<file path="src/rtl/router_dest_reader.sv">
// router_dest_reader
//   Destination-side drain for one router output FIFO. After the FIFO reports
//   data and an optional start delay elapses, pops one packet
//   (header, len payload bytes, parity), streams the payload, checks parity
//   and keeps saturating good/bad packet counters.
// Ports
//   clock, reset        rising-edge clock, asynchronous active-high reset
//   valid_out, data_out FIFO not-empty flag and read data (valid the cycle after a pop)
//   soft_reset          FIFO flush; aborts the current packet
//   start_dly           cycles to wait before the first pop (0 = none)
//   read_enb            FIFO pop request (high in HDR and BODY)
//   busy                high whenever not IDLE
//   pyld_data/valid     payload byte and its one-cycle strobe
//   pkt_addr/pkt_len    fields of the last captured header
//   pkt_done/pkt_err    one-cycle parity good/bad pulse
//   pkt_count/err_count saturating good/bad packet counters
module router_dest_reader #(
    parameter int DATA_W = 8,
    parameter int CNT_W  = 16
) (
    input  logic              clock,
    input  logic              reset,
    input  logic              valid_out,
    input  logic [DATA_W-1:0] data_out,
    input  logic              soft_reset,
    input  logic [4:0]        start_dly,
    output logic              read_enb,
    output logic              busy,
    output logic [DATA_W-1:0] pyld_data,
    output logic              pyld_valid,
    output logic [1:0]        pkt_addr,
    output logic [5:0]        pkt_len,
    output logic              pkt_done,
    output logic              pkt_err,
    output logic [CNT_W-1:0]  pkt_count,
    output logic [CNT_W-1:0]  err_count
);

    localparam logic [2:0] IDLE  = 3'd0;
    localparam logic [2:0] DLY   = 3'd1;
    localparam logic [2:0] HDR   = 3'd2;
    localparam logic [2:0] HWAIT = 3'd3;
    localparam logic [2:0] BODY  = 3'd4;
    localparam logic [2:0] DRAIN = 3'd5;
    localparam logic [2:0] CHECK = 3'd6;

    logic [2:0]        state_q, state_d;
    logic [4:0]        dly_q, dly_d;
    logic              fire_q, fire_d;
    logic [6:0]        issue_rem_q, issue_rem_d;
    logic [5:0]        pyld_rem_q, pyld_rem_d;
    logic [DATA_W-1:0] acc_q, acc_d;
    logic [1:0]        pkt_addr_q, pkt_addr_d;
    logic [5:0]        pkt_len_q, pkt_len_d;
    logic [DATA_W-1:0] pyld_data_q, pyld_data_d;
    logic              pyld_valid_q, pyld_valid_d;
    logic [CNT_W-1:0]  pkt_count_q, pkt_count_d;
    logic [CNT_W-1:0]  err_count_q, err_count_d;
    logic              fire;
    logic              parity_ok;

    assign read_enb   = (state_q == HDR) || (state_q == BODY);
    assign fire       = read_enb && valid_out;
    assign busy       = (state_q != IDLE);
    assign parity_ok  = (acc_q == '0);
    // Pulses are suppressed when a flush coincides with CHECK, matching the
    // counters which do not move in that case.
    assign pkt_done   = (state_q == CHECK) && parity_ok && !soft_reset;
    assign pkt_err    = (state_q == CHECK) && !parity_ok && !soft_reset;
    assign pyld_data  = pyld_data_q;
    assign pyld_valid = pyld_valid_q;
    assign pkt_addr   = pkt_addr_q;
    assign pkt_len    = pkt_len_q;
    assign pkt_count  = pkt_count_q;
    assign err_count  = err_count_q;

    always_comb begin
        state_d      = state_q;
        dly_d        = dly_q;
        fire_d       = fire;
        issue_rem_d  = issue_rem_q;
        pyld_rem_d   = pyld_rem_q;
        acc_d        = acc_q;
        pkt_addr_d   = pkt_addr_q;
        pkt_len_d    = pkt_len_q;
        pyld_data_d  = pyld_data_q;
        pyld_valid_d = 1'b0;
        pkt_count_d  = pkt_count_q;
        err_count_d  = err_count_q;

        if (soft_reset) begin
            state_d = IDLE;
            fire_d  = 1'b0;
        end else begin
            // Bytes captured after the header: the first pyld_rem are payload,
            // the remaining one is parity. All of them fold into the accumulator.
            if (fire_q && (state_q == BODY || state_q == DRAIN)) begin
                acc_d = acc_q ^ data_out;
                if (pyld_rem_q != '0) begin
                    pyld_data_d  = data_out;
                    pyld_valid_d = 1'b1;
                    pyld_rem_d   = pyld_rem_q - 6'd1;
                end
            end

            case (state_q)
                IDLE: begin
                    if (valid_out) begin
                        if (start_dly != '0) begin
                            dly_d   = start_dly;
                            state_d = DLY;
                        end else begin
                            state_d = HDR;
                        end
                    end
                end
                DLY: begin
                    if (dly_q <= 5'd1) state_d = HDR;
                    else               dly_d   = dly_q - 5'd1;
                end
                HDR: begin
                    if (fire) state_d = HWAIT;
                end
                HWAIT: begin
                    if (fire_q) begin
                        pkt_addr_d  = data_out[1:0];
                        pkt_len_d   = data_out[7:2];
                        acc_d       = data_out;
                        pyld_rem_d  = data_out[7:2];
                        issue_rem_d = {1'b0, data_out[7:2]} + 7'd1;
                        state_d     = BODY;
                    end
                end
                BODY: begin
                    if (fire) begin
                        issue_rem_d = issue_rem_q - 7'd1;
                        if (issue_rem_q == 7'd1) state_d = DRAIN;
                    end
                end
                DRAIN: begin
                    if (fire_q) state_d = CHECK;
                end
                CHECK: begin
                    if (parity_ok) begin
                        if (pkt_count_q != '1) pkt_count_d = pkt_count_q + CNT_W'(1);
                    end else begin
                        if (err_count_q != '1) err_count_d = err_count_q + CNT_W'(1);
                    end
                    state_d = IDLE;
                end
                default: state_d = IDLE;
            endcase
        end
    end

    always_ff @(posedge clock or posedge reset) begin
        if (reset) begin
            state_q      <= IDLE;
            dly_q        <= '0;
            fire_q       <= 1'b0;
            issue_rem_q  <= '0;
            pyld_rem_q   <= '0;
            acc_q        <= '0;
            pkt_addr_q   <= '0;
            pkt_len_q    <= '0;
            pyld_data_q  <= '0;
            pyld_valid_q <= 1'b0;
            pkt_count_q  <= '0;
            err_count_q  <= '0;
        end else begin
            state_q      <= state_d;
            dly_q        <= dly_d;
            fire_q       <= fire_d;
            issue_rem_q  <= issue_rem_d;
            pyld_rem_q   <= pyld_rem_d;
            acc_q        <= acc_d;
            pkt_addr_q   <= pkt_addr_d;
            pkt_len_q    <= pkt_len_d;
            pyld_data_q  <= pyld_data_d;
            pyld_valid_q <= pyld_valid_d;
            pkt_count_q  <= pkt_count_d;
            err_count_q  <= err_count_d;
        end
    end

endmodule
</file>
<file path="config.mk">
export PLATFORM = ihp-sg13g2
export DESIGN_NAME = router_dest_reader
export DESIGN_NICKNAME = d
export VERILOG_FILES = /design/src/rtl/router_dest_reader.sv
export SDC_FILE = /design/constraint.sdc
export NUM_CORES = 1
export LEC_CHECK = 0
export BUFFER_PORTS_ARGS = -buffer_cell sg13g2_buf_4
export CAP_MARGIN = 20
export CORE_UTILIZATION = 45
export CTS_CLUSTER_DIAMETER = 150
export DETAILED_ROUTE_END_ITERATION = 7
export GPL_ROUTABILITY_DRIVEN = 1
export PLACE_DENSITY = 0.64
export SLEW_MARGIN = 15
export SYNTH_ARGS = -nofsm -noshare
export SYNTH_HDL_FRONTEND = slang
export SYNTH_SLANG_ARGS = --single-unit
</file>
<file path="constraint.sdc">
create_clock -name clock -period 2.11 [get_ports clock]
set_clock_uncertainty 0.1 [all_clocks]
set_input_delay 0.211 -clock clock [delete_from_list [all_inputs] [get_ports clock]]
set_output_delay 0.211 -clock clock [all_outputs]
set_load 0.01 [all_outputs]
</file>
# [Yosys cells after proc, flatten, opt, wreduce, memory -nomap -nowiden]
# Cells that the tools add are included.
[totals] out_inout_bits=53 wordCells=95 reg_bits=79 inputBits=17
[op_classes] magnitude_cmp=1 mux=28 n_bitwise=3 add_sub_neg=6 reduce_logical=24 n_eq_ne=21
[op_table] op="16-bit by 1-bit adder with 16-bit output, second input constant" count=2
[op_table] op="16-bit != test, second input constant" count=2
[op_table] op="3-bit two-way mux" count=8
[op_table] op="6-bit two-way mux" count=4
[op_table] op="8-bit two-way mux" count=3
[op_table] op="3-bit != test, second input constant" count=6
[op_table] op="3-bit one-hot mux with 6 select lines" count=1
[op_table] op="5-bit two-way mux" count=3
[op_table] op="7-bit two-way mux" count=2
[op_table] op="7-bit one-hot mux with 2 select lines" count=1
[op_table] op="4-bit AND reduction" count=3
[op_table] op="2-bit != test, second input constant" count=5
[op_table] op="5-bit one-hot mux with 2 select lines" count=1
[op_table] op="3-bit == test, second input constant" count=3
[op_table] op="8-bit logical NOT" count=1
[op_table] op="8-bit XOR" count=1
[op_table] op="6-bit by 1-bit adder with 7-bit output, second input constant" count=1
[op_table] op="7-bit by 1-bit == test with 1-bit output, second input constant" count=1
[op_table] op="7-bit AND reduction" count=1
[op_table] op="7-bit by 1-bit subtractor with 7-bit output, second input constant" count=1
[op_table] op="3-bit by 2-bit == test with 1-bit output, second input constant" count=2
[op_table] op="1-bit logical AND" count=6
[op_table] op="3-bit AND reduction" count=2
[op_table] op="6-bit nonzero test" count=1
[op_table] op="other kinds (15)" count=22

# [Longest topological paths before layout]
# Gate-level depths: netlist of run 1.
[depth] ltp_word=6 mapped_depth=8

# [Worst setup path before layout of run 1]
# OpenSTA, ideal clock, no wires.
[synth_timing] path_type="register to register" startpoint="register pkt_count_q[1], in the netlist pkt_count[1]" endpoint="register pkt_count_q[14], in the netlist pkt_count[14]" path_slack_ns=0.749 arrival_ns=1.139 period_less_slack_ns=1.361 stages_incl_launch_ff=6 path_buffers=0 setup_time_ns=0.122 path_cell_list="dfrbpq_1 -> and4_2 -> nand3_1 -> nor4_2 -> and3_2 -> mux2_1"
[synth_between] elab_chain_len=2 word_cells_on_any_way=3 classes_between="add/sub: 1; eq/ne: 1; reduce/logical: 1"
[synth_lines] element="start: declaration" line_no="57" text="logic [CNT_W-1:0] pkt_count_q, pkt_count_d;"
[synth_lines] element="start signal: assignment" line_no="181" text="pkt_count_q <= pkt_count_d;"
[synth_lines] element="parallel branches: the longest is 2 deep, another holds 16-bit by 1-bit adder with 16-bit output"
# Parallel ways; which one is timed is not known.
# A chain may end at the register's enable or synchronous reset.

# [Worst setup path in the final report of run 1]
[layout_timing] startpoint="register acc_q[3]" endpoint="output port pkt_done"
[layout_between] elab_chain_len=3
[layout_lines] element="start: declaration" line_no="52" text="logic [DATA_W-1:0] acc_q, acc_d;"
[layout_lines] element="start signal: assignment" line_no="163" text="acc_q <= '0;"
[layout_lines] element="start signal: assignment" line_no="176" text="acc_q <= acc_d;"
[layout_lines] element="8-bit logical NOT" line_no="65" text="assign parity_ok = (acc_q == '0);"
[layout_lines] element="1-bit logical AND (2 in a row)" line_no="68" text="assign pkt_done = (state_q == CHECK) && parity_ok && !soft_reset;"
[layout_lines] element="end: declaration" line_no="33" text="output logic pkt_done,"
# Every way passes these cells.

==> summary.md, run 1 <==
| Metric | Value |
|---|---|
| Max VDD drop | between 10000 and 15000 uV |
| Slew HR | just under 90% |
| Max_cap viols | 0 |
| Worst R2R Start | acc_q[3] |
| Largest cells by area after synthesis | dfrbpq_1 53%, mux2_1 5.7%, o21ai_1 4.1% |
| Initial Utilization | roughly 46% |
| Die height | about 160 um |
| Nets@finish | between 500 and 600 |
| WP data arrival | roughly 1300 ps |
| First-pass GRT wire length | about 21000 um |
| Final setup fails | 0 |
| Register area share after synthesis | between 50% and 60% |
| CTS tree | done |
| Worst Path Required | roughly 1800 ps |
| # fillers | about 830 |
| Critical Path Source | acc_q[3] |
| PnR Total Power | about 3.2 mW |
| Grt total ovfl | 0 |
| Period utilisation layout | between 70 and 80% |
| Crit path largest cell delay | roughly 310 ps |
| Crit-path slowest cell | nand4_1 |
| Critical Path End Type | primary output |
| Yosys warns | 1 |
| CP Class | flip-flop to primary output |
| Detailed Place HPWL | just under 10000 um |
| Top cell type by total area after synthesis | dfrbpq_1 |
| Leakage | approximately 500 nW |
| Top FF cell, synth | dfrbpq_1 |
| Number of top-level pins | 70 |
| Area Overhead vs Synth | 20.5% |
| Critical R2R Capture | pkt_count[14] |
| Cts bufs inserted | 17 |
| Final WL | 12800 um |
| Core box area | about 0.016 mm^2 |
| First-iteration detailed-routing DRC count | around 150 |
| Mapped Nets | roughly 430 |
| Seq cells post-synth | ~80 |
| Final min period | approximately 1600 ps |
| Count leader, synth | dfrbpq_1 |
| RD Place Congestion | between 0.5 and 0.6 |
| Hold path start | start_dly[2] |
| Startpoint types | flip-flop |
| Drt drc | 0 |
| Final TNS setup | 0 ps |
| Number of core rows | 33 |
| Root buf cell | buf_4 |
| Total GRT Usage | under 10% |
| Vias in the first global route | between 3k and 4k |
| Max-fanout violation count | 1 |
| DRT Pass-1 Iters | 4 |
| Hold Crit Class | input pin to flip-flop |
| Fmax | 626 MHz |
| Failing checks | fanout limit |
| Final Hold Vio Count | 0 |
| CTS sink cnt | 79 |
| Post-DR vias/cell | between 6 and 7 |
| Synth unique cells | 37 |
| Die area | roughly 0.027 mm^2 |
| Top-area cell type share of the netlist area | between 50% and 60% |
| Share of cells above drive strength 1 | approximately a fifth |
| CP cell instances | nor4_2 -> nand4_1 -> inv_1 -> buf_4 |
| H-tree levels | 4 |
| # port buffers | 69 |
| Status | finished, violations left |
| Least-Margin Pin Slew | approximately 330 ps |
| Power per Cell Area | 366 mW/mm^2 |
| RSZ-0062 raised after global routing | false |
| Final Max Tran Viols | 0 |
| R2R depth | 5 |
| Worst-path maximum fanout | 5 |
| Commonest cells post-synth | 79 x dfrbpq_1, 39 x nand2_1, 33 x o21ai_1, 32 x a21oi_1, 23 x mux2_1 |
| N_taps | 0 |
| Longest Clk Path Bufs | 2 |
| Hold endpoint | dly_q[2] |
| ANT cells | 0 |
| WL/cell | around 25 um |
| Vias post-DR | 3280 |
| Die W | 163 um |
| Netlist Area Pre-Place | 0.00736 mm^2 |
| Avg Cell Area, Syn | around 18 um^2 |
| Hold-critical path depth | 3 |
| Largest net degree at the start of global routing | 17 |
| Worst-Skew Late Latency | between 300 and 400 ps |
| Initial antenna violation count | 0 |
| Post-route ant nets | 0 |
| Clock slew seen by the registers of the worst setup and hold paths | roughly 30 ps |
| Mapped Cells | approximately 420 |
| Reg2reg setup slack | between 500 and 600 ps |
==> power by group <==
group	internal, mW	switching (mW)
combinational	0.0833	0.109
clock	0.572	0.374
sequential	2.08	0.0339
==> repair_timing <==
action                                 CTS  global route
setup buffers                            0             0
resized for setup                        0             0
endpoints found under the hold margin   19             0
hold buffers                             7             0
==> cells in the final DEF (no fill, tap or decap), drive strengths merged, types with 5 or more instances in the layout <==
cell type    instances
mux2                24
nand2               41
xor2                 9
and2                 8
nor4                 6
nor2                23
inv                 22
a22oi                7
nor3                11
nand4               13
or2                  5
o21ai               33
buf                114
dfrbpq              79
nor2b                6
nand2b               7
dlygate4sd3          7
a21oi               34
and3                 8
a21o                15
nand3               17
xnor2               12
==> flip-flops by register name (all words and copies together), names as in the netlist <==
register     cells
fire_q           1
issue_rem_q      7
err_count       16
pyld_data        8
state_q          3
pkt_addr         2
pyld_valid       1
pkt_count       16
dly_q            5
pyld_rem_q       6
pkt_len          6
acc_q            8
==> worst max-delay path, delay by kind of cell, from the launching register on <==
kind	cells	cell delay [ps]
buffers and inverters	2	280
DFF	1	200
and+or+nand+nor	2	480
==> routing by layer <==
layer   vias up  global-route usage [%]  routed length, um  share of wire (%)
Metal4        0                       0                191                1.5
Metal1     1725                       -                  -                  -
Metal3       52                    11.1               6010                 47
Metal5        -                       0                  0                  0
Metal2     1503                    16.9               6630                 52
==> cell type report <==
class | instances | area (um^2) | area share [%]
sequential | 79 | 3870 | 43.6
multi-input combinational | 295 | 3170 | 35.7
timing repair buffer | 104 | 1320 | 14.9
clock buffer | 17 | 392 | 4.42
inverter | 21 | 114 | 1.29
clock inverter | 1 | 5.44 | 0.0614
==> cells by family (layout without fill, tap and decap cells) <==
family	after synthesis	after routing	synth area share (%)
AND/OR/NAND/NOR	157	157	20.2
AO/OA/AOI/OAI	93	93	12.8
flip-flops	79	79	52.6
buffers and inverters	43	143	4.39
multiplexers	24	24	5.94
XOR/XNOR	21	21	4.14
==> how the worst max path moves through the flow <==
stage | to | cells past startpoint
2_1_floorplan | acc_q[0] | 1
3_3_place_gp | pkt_count[14] | 6
3_5_place_dp | pkt_count[14] | 6
4_1_cts | pkt_done | 4
5_1_grt | pkt_done | 4
6_report | pkt_done | 4
==> stage by stage <==
step           hold slack [ps]  std cells  util (%)  instance area, um^2  worst slack, ps
2_1_floorplan              161        417         -                 7360              220
3_3_place_gp               187        492      52.7                 8360              606
3_5_place_dp               183        492      52.7                 8360              575
4_1_cts                   16.1        517      55.9                 8870              494
5_1_grt                   3.90        517      55.9                 8870              395
6_report                  26.1        517      55.9                 8870              513
No activity file was read; power rests on OpenSTA's default activity.
==> inputs of run 2 (changes only) <==
clock period = 1.6 ns   (was 2.11 ns; I/O delays follow)
==> run 2 against run 1 <==
The flow still finishes with violations (fanout limit). Critical path depth is 2 higher. First-iteration DRC count is 30% higher. Worst setup slack worse by 370 ps. Utilization is 1.4 points higher. Count of clock-buffer cells in the layout stayed put. Sequential share of layout area is 1.0 points lower. Combinational power is 41% higher. Wire length is 6.7% higher. Non-clock buffer count is 18 higher.
==> summary.md, run 2 (synthesized netlist as in run 1, its figures left out) <==
| Metric | Value |
|---|---|
| Worst-Skew Late Latency | 330 ps (about the same) |
| Final WL | 13700 um (was 12800 um) |
| Worst R2R Start | state_q[2] (was acc_q[3]) |
| Initial antenna violation count | 0 (unchanged) |
| Failing checks | fanout limit (unchanged) |
| Max_cap viols | 0 (unchanged) |
| Total GRT Usage | 7.34% (was 6.84%) |
| Drt drc | 0 (unchanged) |
| CP Class | flip-flop to flip-flop (was flip-flop to primary output) |
| Least-Margin Pin Slew | 338 ps (was 325 ps) |
| First-pass GRT wire length | 22200 um (was 20900 um) |
| Final TNS setup | 0 ps (unchanged) |
| Startpoint types | flip-flop (unchanged) |
| Nets@finish | 553 (was 535) |
| RSZ-0062 raised after global routing | false (unchanged) |
| Status | finished, violations left (unchanged) |
| Top sig layer | Metal4 (unchanged) |
| Final Max Tran Viols | 0 (unchanged) |
| Placed Instance Area | 0.00843 mm^2 (was 0.00836 mm^2) |
| N_taps | 0 (unchanged) |
| Die W | 163 um (unchanged) |
| Final min period | between 1000 and 1500 ps |
| Leakage | 490 nW (was 501 nW) |
| Wire length on Metal2 | 7210 um (was 6630 um) |
| Placed cells | 500 (was 492) |
| DRT Pass-1 Iters | 4 (unchanged) |
| Final setup fails | 0 (unchanged) |
| Post-route ant nets | 0 (unchanged) |
| Max-fanout violation count | 1 (unchanged) |
| Critical R2R Capture | issue_rem_q[5] (was pkt_count[14]) |
| Slew HR | 86.5% (was 87.0%) |
| Reg2reg setup slack | 140 ps (was 570 ps) |
| Worst-path maximum fanout | 8 (was 5) |
| Share of cells above drive strength 1 | 19.4% (was 19.1%) |
| Cts bufs inserted | 17 (unchanged) |
| Hold_ws | 102 ps (was 26.1 ps) |
| Core box area | 0.0159 mm^2 (unchanged) |
| Clock slew seen by the registers of the worst setup and hold paths | 30 ps (about the same) |
| Longest Clk Path Bufs | 2 (unchanged) |
| Area Overhead vs Synth | 23.4% (was 20.5%) |
| Wire length on Metal3 | 6200 um (was 6010 um) |
| R2R depth | 6 (was 5) |
| Post-DR vias/cell | 6.29 (was 6.34) |
| Root buf cell | buf_4 (unchanged) |
| Die area | 0.0265 mm^2 (unchanged) |
| CTS tree | done (unchanged) |
| Number of top-level pins | 70 (unchanged) |
| Final Hold Vio Count | 0 (unchanged) |
| Utilization after layout | 57.3% (was 55.9%) |
| CTS sink cnt | 79 (unchanged) |
| Detailed Place HPWL | 10400 um (was 9870 um) |
| Max VDD drop | 9170 uV (was 14200 uV) |
| Design area | 0.00909 mm^2 (was 0.00887 mm^2) |
| # port buffers | 69 (unchanged) |
| Hold endpoint | issue_rem_q[2] (was dly_q[2]) |
| Metal4 WL post-DR | 275 um (was 191 um) |
| Vias in the first global route | 3521 (was 3310) |
| WL/cell | 25.6 um (was 24.8 um) |
| Worst Path Required | 1690 ps (was 1800 ps) |
| Hold path start | data_out[4] (was start_dly[2]) |
| Most common cell after layout, fill and taps aside | dfrbpq_1 (unchanged) |
| Fmax | slightly below 700 MHz |
| WP data arrival | 1550 ps (was 1290 ps) |
| PnR Total Power | 4.31 mW (was 3.25 mW) |
| Pre-CTS WS | 108 ps (was 575 ps) |
| RD Place Congestion | 0.509 (was 0.505) |
| Worst Slack Setup Final | 144 ps (was 513 ps) |
| Die height | 163 um (unchanged) |
| Hold-critical path depth | 5 (was 3) |
| Vias post-DR | 3363 (was 3280) |
| Number of core rows | 33 (unchanged) |
| Largest net degree at the start of global routing | 17 (unchanged) |
| Resized Gates After CTS | 0 (unchanged) |
| Commonest non-fill, non-tap cells in the layout | 79 x dfrbpq_1, 71 x buf_4, 39 x nand2_1, 34 x buf_1, 33 x o21ai_1 (was 79 x dfrbpq_1, 70 x buf_4, 39 x nand2_1, 33 x o21ai_1, 32 x a21oi_1) |
| First-iteration detailed-routing DRC count | 199 (was 153) |
| Hold Crit Class | input pin to flip-flop (unchanged) |
| ANT cells | 0 (unchanged) |
| Critical Path End Type | flip-flop (was primary output) |
| Power per Cell Area | 474 mW/mm^2 (was 366 mW/mm^2) |
| H-tree levels | 4 (unchanged) |
| Fin cells | 535 (was 517) |
| Grt total ovfl | 0 (unchanged) |
| Initial Utilization | 46.4% (unchanged) |
| Period utilisation layout | around nine tenths |
-- run 2: power breakdown --
| group | total [mW] | switching (mW) | internal (mW) |
|---|---|---|---|
| Clock | 1.25 | 0.499 | 0.754 |
| Sequential | 2.79 | 0.0461 | 2.74 |
| Combinational | 0.271 | 0.148 | 0.123 |
-- run 2: timing repair --
action / 4_1_cts / 5_1_grt
hold buffers: 15 / 0
setup endpoints to repair: 0 / 1
endpoints found under the hold margin: 31 / 0
setup buffers: 0 / 2
-- run 2: layout make-up --
cell class                      count  area (um^2)
Fill cell                         827         6780
Clock buffer                       17          392
Multi-Input combinational cell    295         3170
Clock inverter                      1         5.44
Sequential cell                    79         3870
Inverter                           21          116
Timing Repair Buffer              122         1530
-- run 2: layer usage --
layer	track usage (%)	vias to the layer above
Metal3	11.9	54
Metal1	-	1765
Metal2	18.0	1544
Metal5	0	-
Metal4	0.104	0
-- run 2: worst max-delay path, cell delays in order (launching register included) --
cell	delay, ps
dfrbpq_1	210
buf_1	140
nor2b_1	240
nand3_1	170
a21oi_2	210
nand2b_1	130
o21ai_1	120
-- run 2: worst max-delay path by stage --
| stage | start | endpoint | slack [ps] | cells after the start |
|---|---|---|---|---|
| after floorplan | pkt_count[1] | pkt_count[14] | 240 | 5 |
| after global placement | acc_q[7] | pkt_count[9] | 170 | 5 |
| after detailed placement | acc_q[7] | pkt_count[9] | 110 | 5 |
| after CTS | acc_q[7] | pkt_done | 50 | 4 |
| after global routing | state_q[2] | issue_rem_q[5] | 7 | 6 |
| final | state_q[2] | issue_rem_q[5] | 140 | 6 |
==> inputs of run 3 (changes only) <==
clock period = 1.35 ns   (was 1.6 ns; I/O delays follow)
==> run 3 against run 2 <==
The flow still finishes with violations (fanout limit). Non-clock buffer count up 46. Combinational power grew 27%. Worst setup slack got worse by 120 ps. Power grew 19%. Final area grew 4.8%. Critical path type unchanged. Critical endpoint is now pkt_count[8]. Largest cell class unchanged. Largest power group unchanged.
==> summary.md, run 3 (synthesized netlist as in run 1, its figures left out) <==
| Metric | Value |
|---|---|
| Worst R2R Start | state_q[2] (unchanged) |
| Vias in the first global route | 3606 (was 3521) |
| Final Hold Vio Count | 0 (unchanged) |
| Global Route Metal4 Usage | 0% (was 0.104%) |
| Critical R2R Capture | pkt_count[8] (was issue_rem_q[5]) |
| CTS sink cnt | 79 (unchanged) |
| Status | finished, violations left (unchanged) |
| Clock Power Share | 28.8% (was 29.1%) |
| CP Class | flip-flop to flip-flop (unchanged) |
| R2R depth | 7 (was 6) |
| GR Util Metal3 | 11.7% (was 11.9%) |
| Leakage | 457 nW (was 490 nW) |
| Max VDD drop | 15600 uV (was 9170 uV) |
| Die W | 163 um (unchanged) |
| Startpoint types | flip-flop (unchanged) |
| Final min period | 1330 ps (was 1460 ps) |
| Reg2reg setup slack | 20 ps (was 140 ps) |
| DRT Pass-1 Iters | 4 (unchanged) |
| Worst Slack Setup Final | 24.4 ps (was 144 ps) |
| PnR Total Power | 5.12 mW (was 4.31 mW) |
| Detailed Place HPWL | 10700 um (was 10400 um) |
| Critical Path End Type | flip-flop (unchanged) |
| Hold endpoint | state_q[2] (was issue_rem_q[2]) |
| Worst Path Required | 1450 ps (was 1690 ps) |
| Number of top-level pins | 70 (unchanged) |
| Cts bufs inserted | 17 (unchanged) |
| Crit-path slowest cell | dfrbpq_1 (was nor2b_1) |
| Initial Utilization | 46.4% (unchanged) |
| Largest net degree at the start of global routing | 17 (unchanged) |
| First-pass GRT wire length | 22400 um (was 22200 um) |
| Fmax | 754 MHz (was 687 MHz) |
| Drt drc | 0 (unchanged) |
| Max_cap viols | 0 (unchanged) |
| Hold path start | soft_reset (was data_out[4]) |
| Die area | 0.0265 mm^2 (unchanged) |
| Period utilisation layout | 98.2% (was 91.0%) |
| # fillers | 836 (was 827) |
| Most common cell after layout, fill and taps aside | dfrbpq_1 (unchanged) |
| P_sw | 0.815 mW (was 0.693 mW) |
| Global routing's busiest layer | Metal2 (unchanged) |
| Post-DR vias/cell | 6.09 (was 6.29) |
| Final WL | 13900 um (was 13700 um) |
| RSZ-0062 raised after global routing | true (was false) |
| Final Max Tran Viols | 0 (unchanged) |
| # port buffers | 69 (unchanged) |
| Slew HR | 90.5% (was 86.5%) |
| Longest Clk Path Bufs | 2 (unchanged) |
| Total GRT Usage | 7.30% (was 7.34%) |
| WL/cell | 24.0 um (was 25.6 um) |
| H-tree levels | 4 (unchanged) |
| Flop pwr share | 64.5% (was 64.6%) |
| Share of cells above drive strength 1 | 22.2% (was 19.4%) |
| Core box area | 0.0159 mm^2 (unchanged) |
| Worst-Skew Late Latency | 330 ps (about the same) |
| Post-route ant nets | 0 (unchanged) |
| Vias post-DR | 3537 (was 3363) |
| Pre-CTS WS | 16.1 ps (was 108 ps) |
| Worst-path maximum fanout | 5 (was 8) |
| Power per Cell Area | 537 mW/mm^2 (was 474 mW/mm^2) |
| Failing checks | fanout limit (unchanged) |
| Initial antenna violation count | 0 (unchanged) |
| CTS tree | done (unchanged) |
| Comb power frac | 6.7% (was 6.3%) |
| Nets@finish | 599 (was 553) |
| Grt total ovfl | 0 (unchanged) |
| WP data arrival | 1430 ps (was 1550 ps) |
| RD Place Congestion | 0.502 (was 0.509) |
| Hold-critical path depth | 3 (was 5) |
| Die height | 163 um (unchanged) |
| Metal2 GRT Util | 18.3% (was 18.0%) |
| Hold Crit Class | input pin to flip-flop (unchanged) |
| ANT cells | 0 (unchanged) |
| Least-Margin Pin Slew | 238 ps (was 338 ps) |
| P_int | 4.30 mW (was 3.62 mW) |
| N_taps | 0 (unchanged) |
| Final setup fails | 0 (unchanged) |
| Crit path largest cell delay | 220 ps (was 240 ps) |
| Clock slew seen by the registers of the worst setup and hold paths | 30 ps (about the same) |
| CP cell instances | and2_1 -> nand4_1 -> buf_2 -> or4_1 -> buf_4 -> nor2_1 -> xnor2_1 (was buf_1 -> nor2b_1 -> nand3_1 -> a21oi_2 -> nand2b_1 -> o21ai_1) |
| First-iteration detailed-routing DRC count | 123 (was 199) |
| Commonest non-fill, non-tap cells in the layout | 75 x dfrbpq_1, 70 x buf_4, 69 x buf_1, 39 x nand2_1, 33 x o21ai_1 (was 79 x dfrbpq_1, 71 x buf_4, 39 x nand2_1, 34 x buf_1, 33 x o21ai_1) |
| Number of core rows | 33 (unchanged) |
| Root buf cell | buf_4 (unchanged) |
| Max-fanout violation count | 1 (unchanged) |
| Switching Fraction | 15.9% (was 16.1%) |
| Area Overhead vs Synth | 29.3% (was 23.4%) |
run 3: how the worst max path moves through the flow:
stage                 startpoint             to  slack (ps)  cells after the start
finish                state_q[2]   pkt_count[8]          20                      7
global route          state_q[2]   pkt_count[8]         -50                      7
CTS                     acc_q[3]   pkt_count[9]           7                      6
detailed placement      acc_q[6]   pkt_count[9]          20                      6
global placement        acc_q[3]   pkt_count[9]          30                      6
floorplan           pkt_count[1]  pkt_count[14]          20                      5
run 3: power by group through the flow:
| stage | Clock, mW | Combinational (mW) | Sequential [mW] |
|---|---|---|---|
| after CTS | 1.51 | 0.333 | 3.30 |
| after floorplan | 0 | 0.192 | 3.32 |
| after global routing | 1.60 | 0.379 | 3.30 |
| final | 1.47 | 0.343 | 3.30 |
| after global placement | 0 | 0.301 | 3.32 |
| after detailed placement | 0 | 0.303 | 3.33 |
run 3: metrics by stage:
| stage | utilization (%) | hold slack (ps) | area [um^2] | TNS (ps) | instances |
|---|---|---|---|---|---|
| final | 60.0 | 18.8 | 9520 | 0 | 581 |
| after global routing | 60.0 | 3.84 | 9520 | -153 | 581 |
| after CTS | 58.9 | 9.24 | 9340 | 0 | 570 |
| after global placement | 54.8 | 182 | 8700 | 0 | 537 |
| after detailed placement | 54.8 | 190 | 8700 | 0 | 537 |
| after floorplan | - | 131 | 7360 | 0 | 417 |
run 3: metal layers:
layer	part of all wire, %	routed length (um)
Metal2	54	7450
Metal4	2.4	336
Metal5	0	0
Metal3	44	6140
run 3: worst max-delay path, delay by kind of cell (launching register included):
| family | cells | cell delay, ps |
|---|---|---|
| DFF | 1 | 220 |
| xor gates and xnor gates | 1 | 100 |
| and+or+nand+nor | 4 | 560 |
| buffers and inverters | 2 | 240 |
run 3: layout make-up:
cell class / instances / area [um^2] / area share, %
Timing Repair Buffer: 168 / 1910 / 20.0
Inverter: 21 / 122 / 1.28
Sequential cell: 79 / 3880 / 40.7
Clock buffer: 17 / 392 / 4.12
Clock inverter: 1 / 5.44 / 0.0572
Multi-Input combinational cell: 295 / 3220 / 33.8
run 3: timing repair:
item | CTS | global route
cloned | 0 | 0
setup buffers | 1 | 11
pin swaps | 3 | 15
gates resized for setup | 3 | 20
endpoints found under the setup margin | 2 | 30
hold buffers | 14 | 0
hold endpoints to repair | 31 | 0
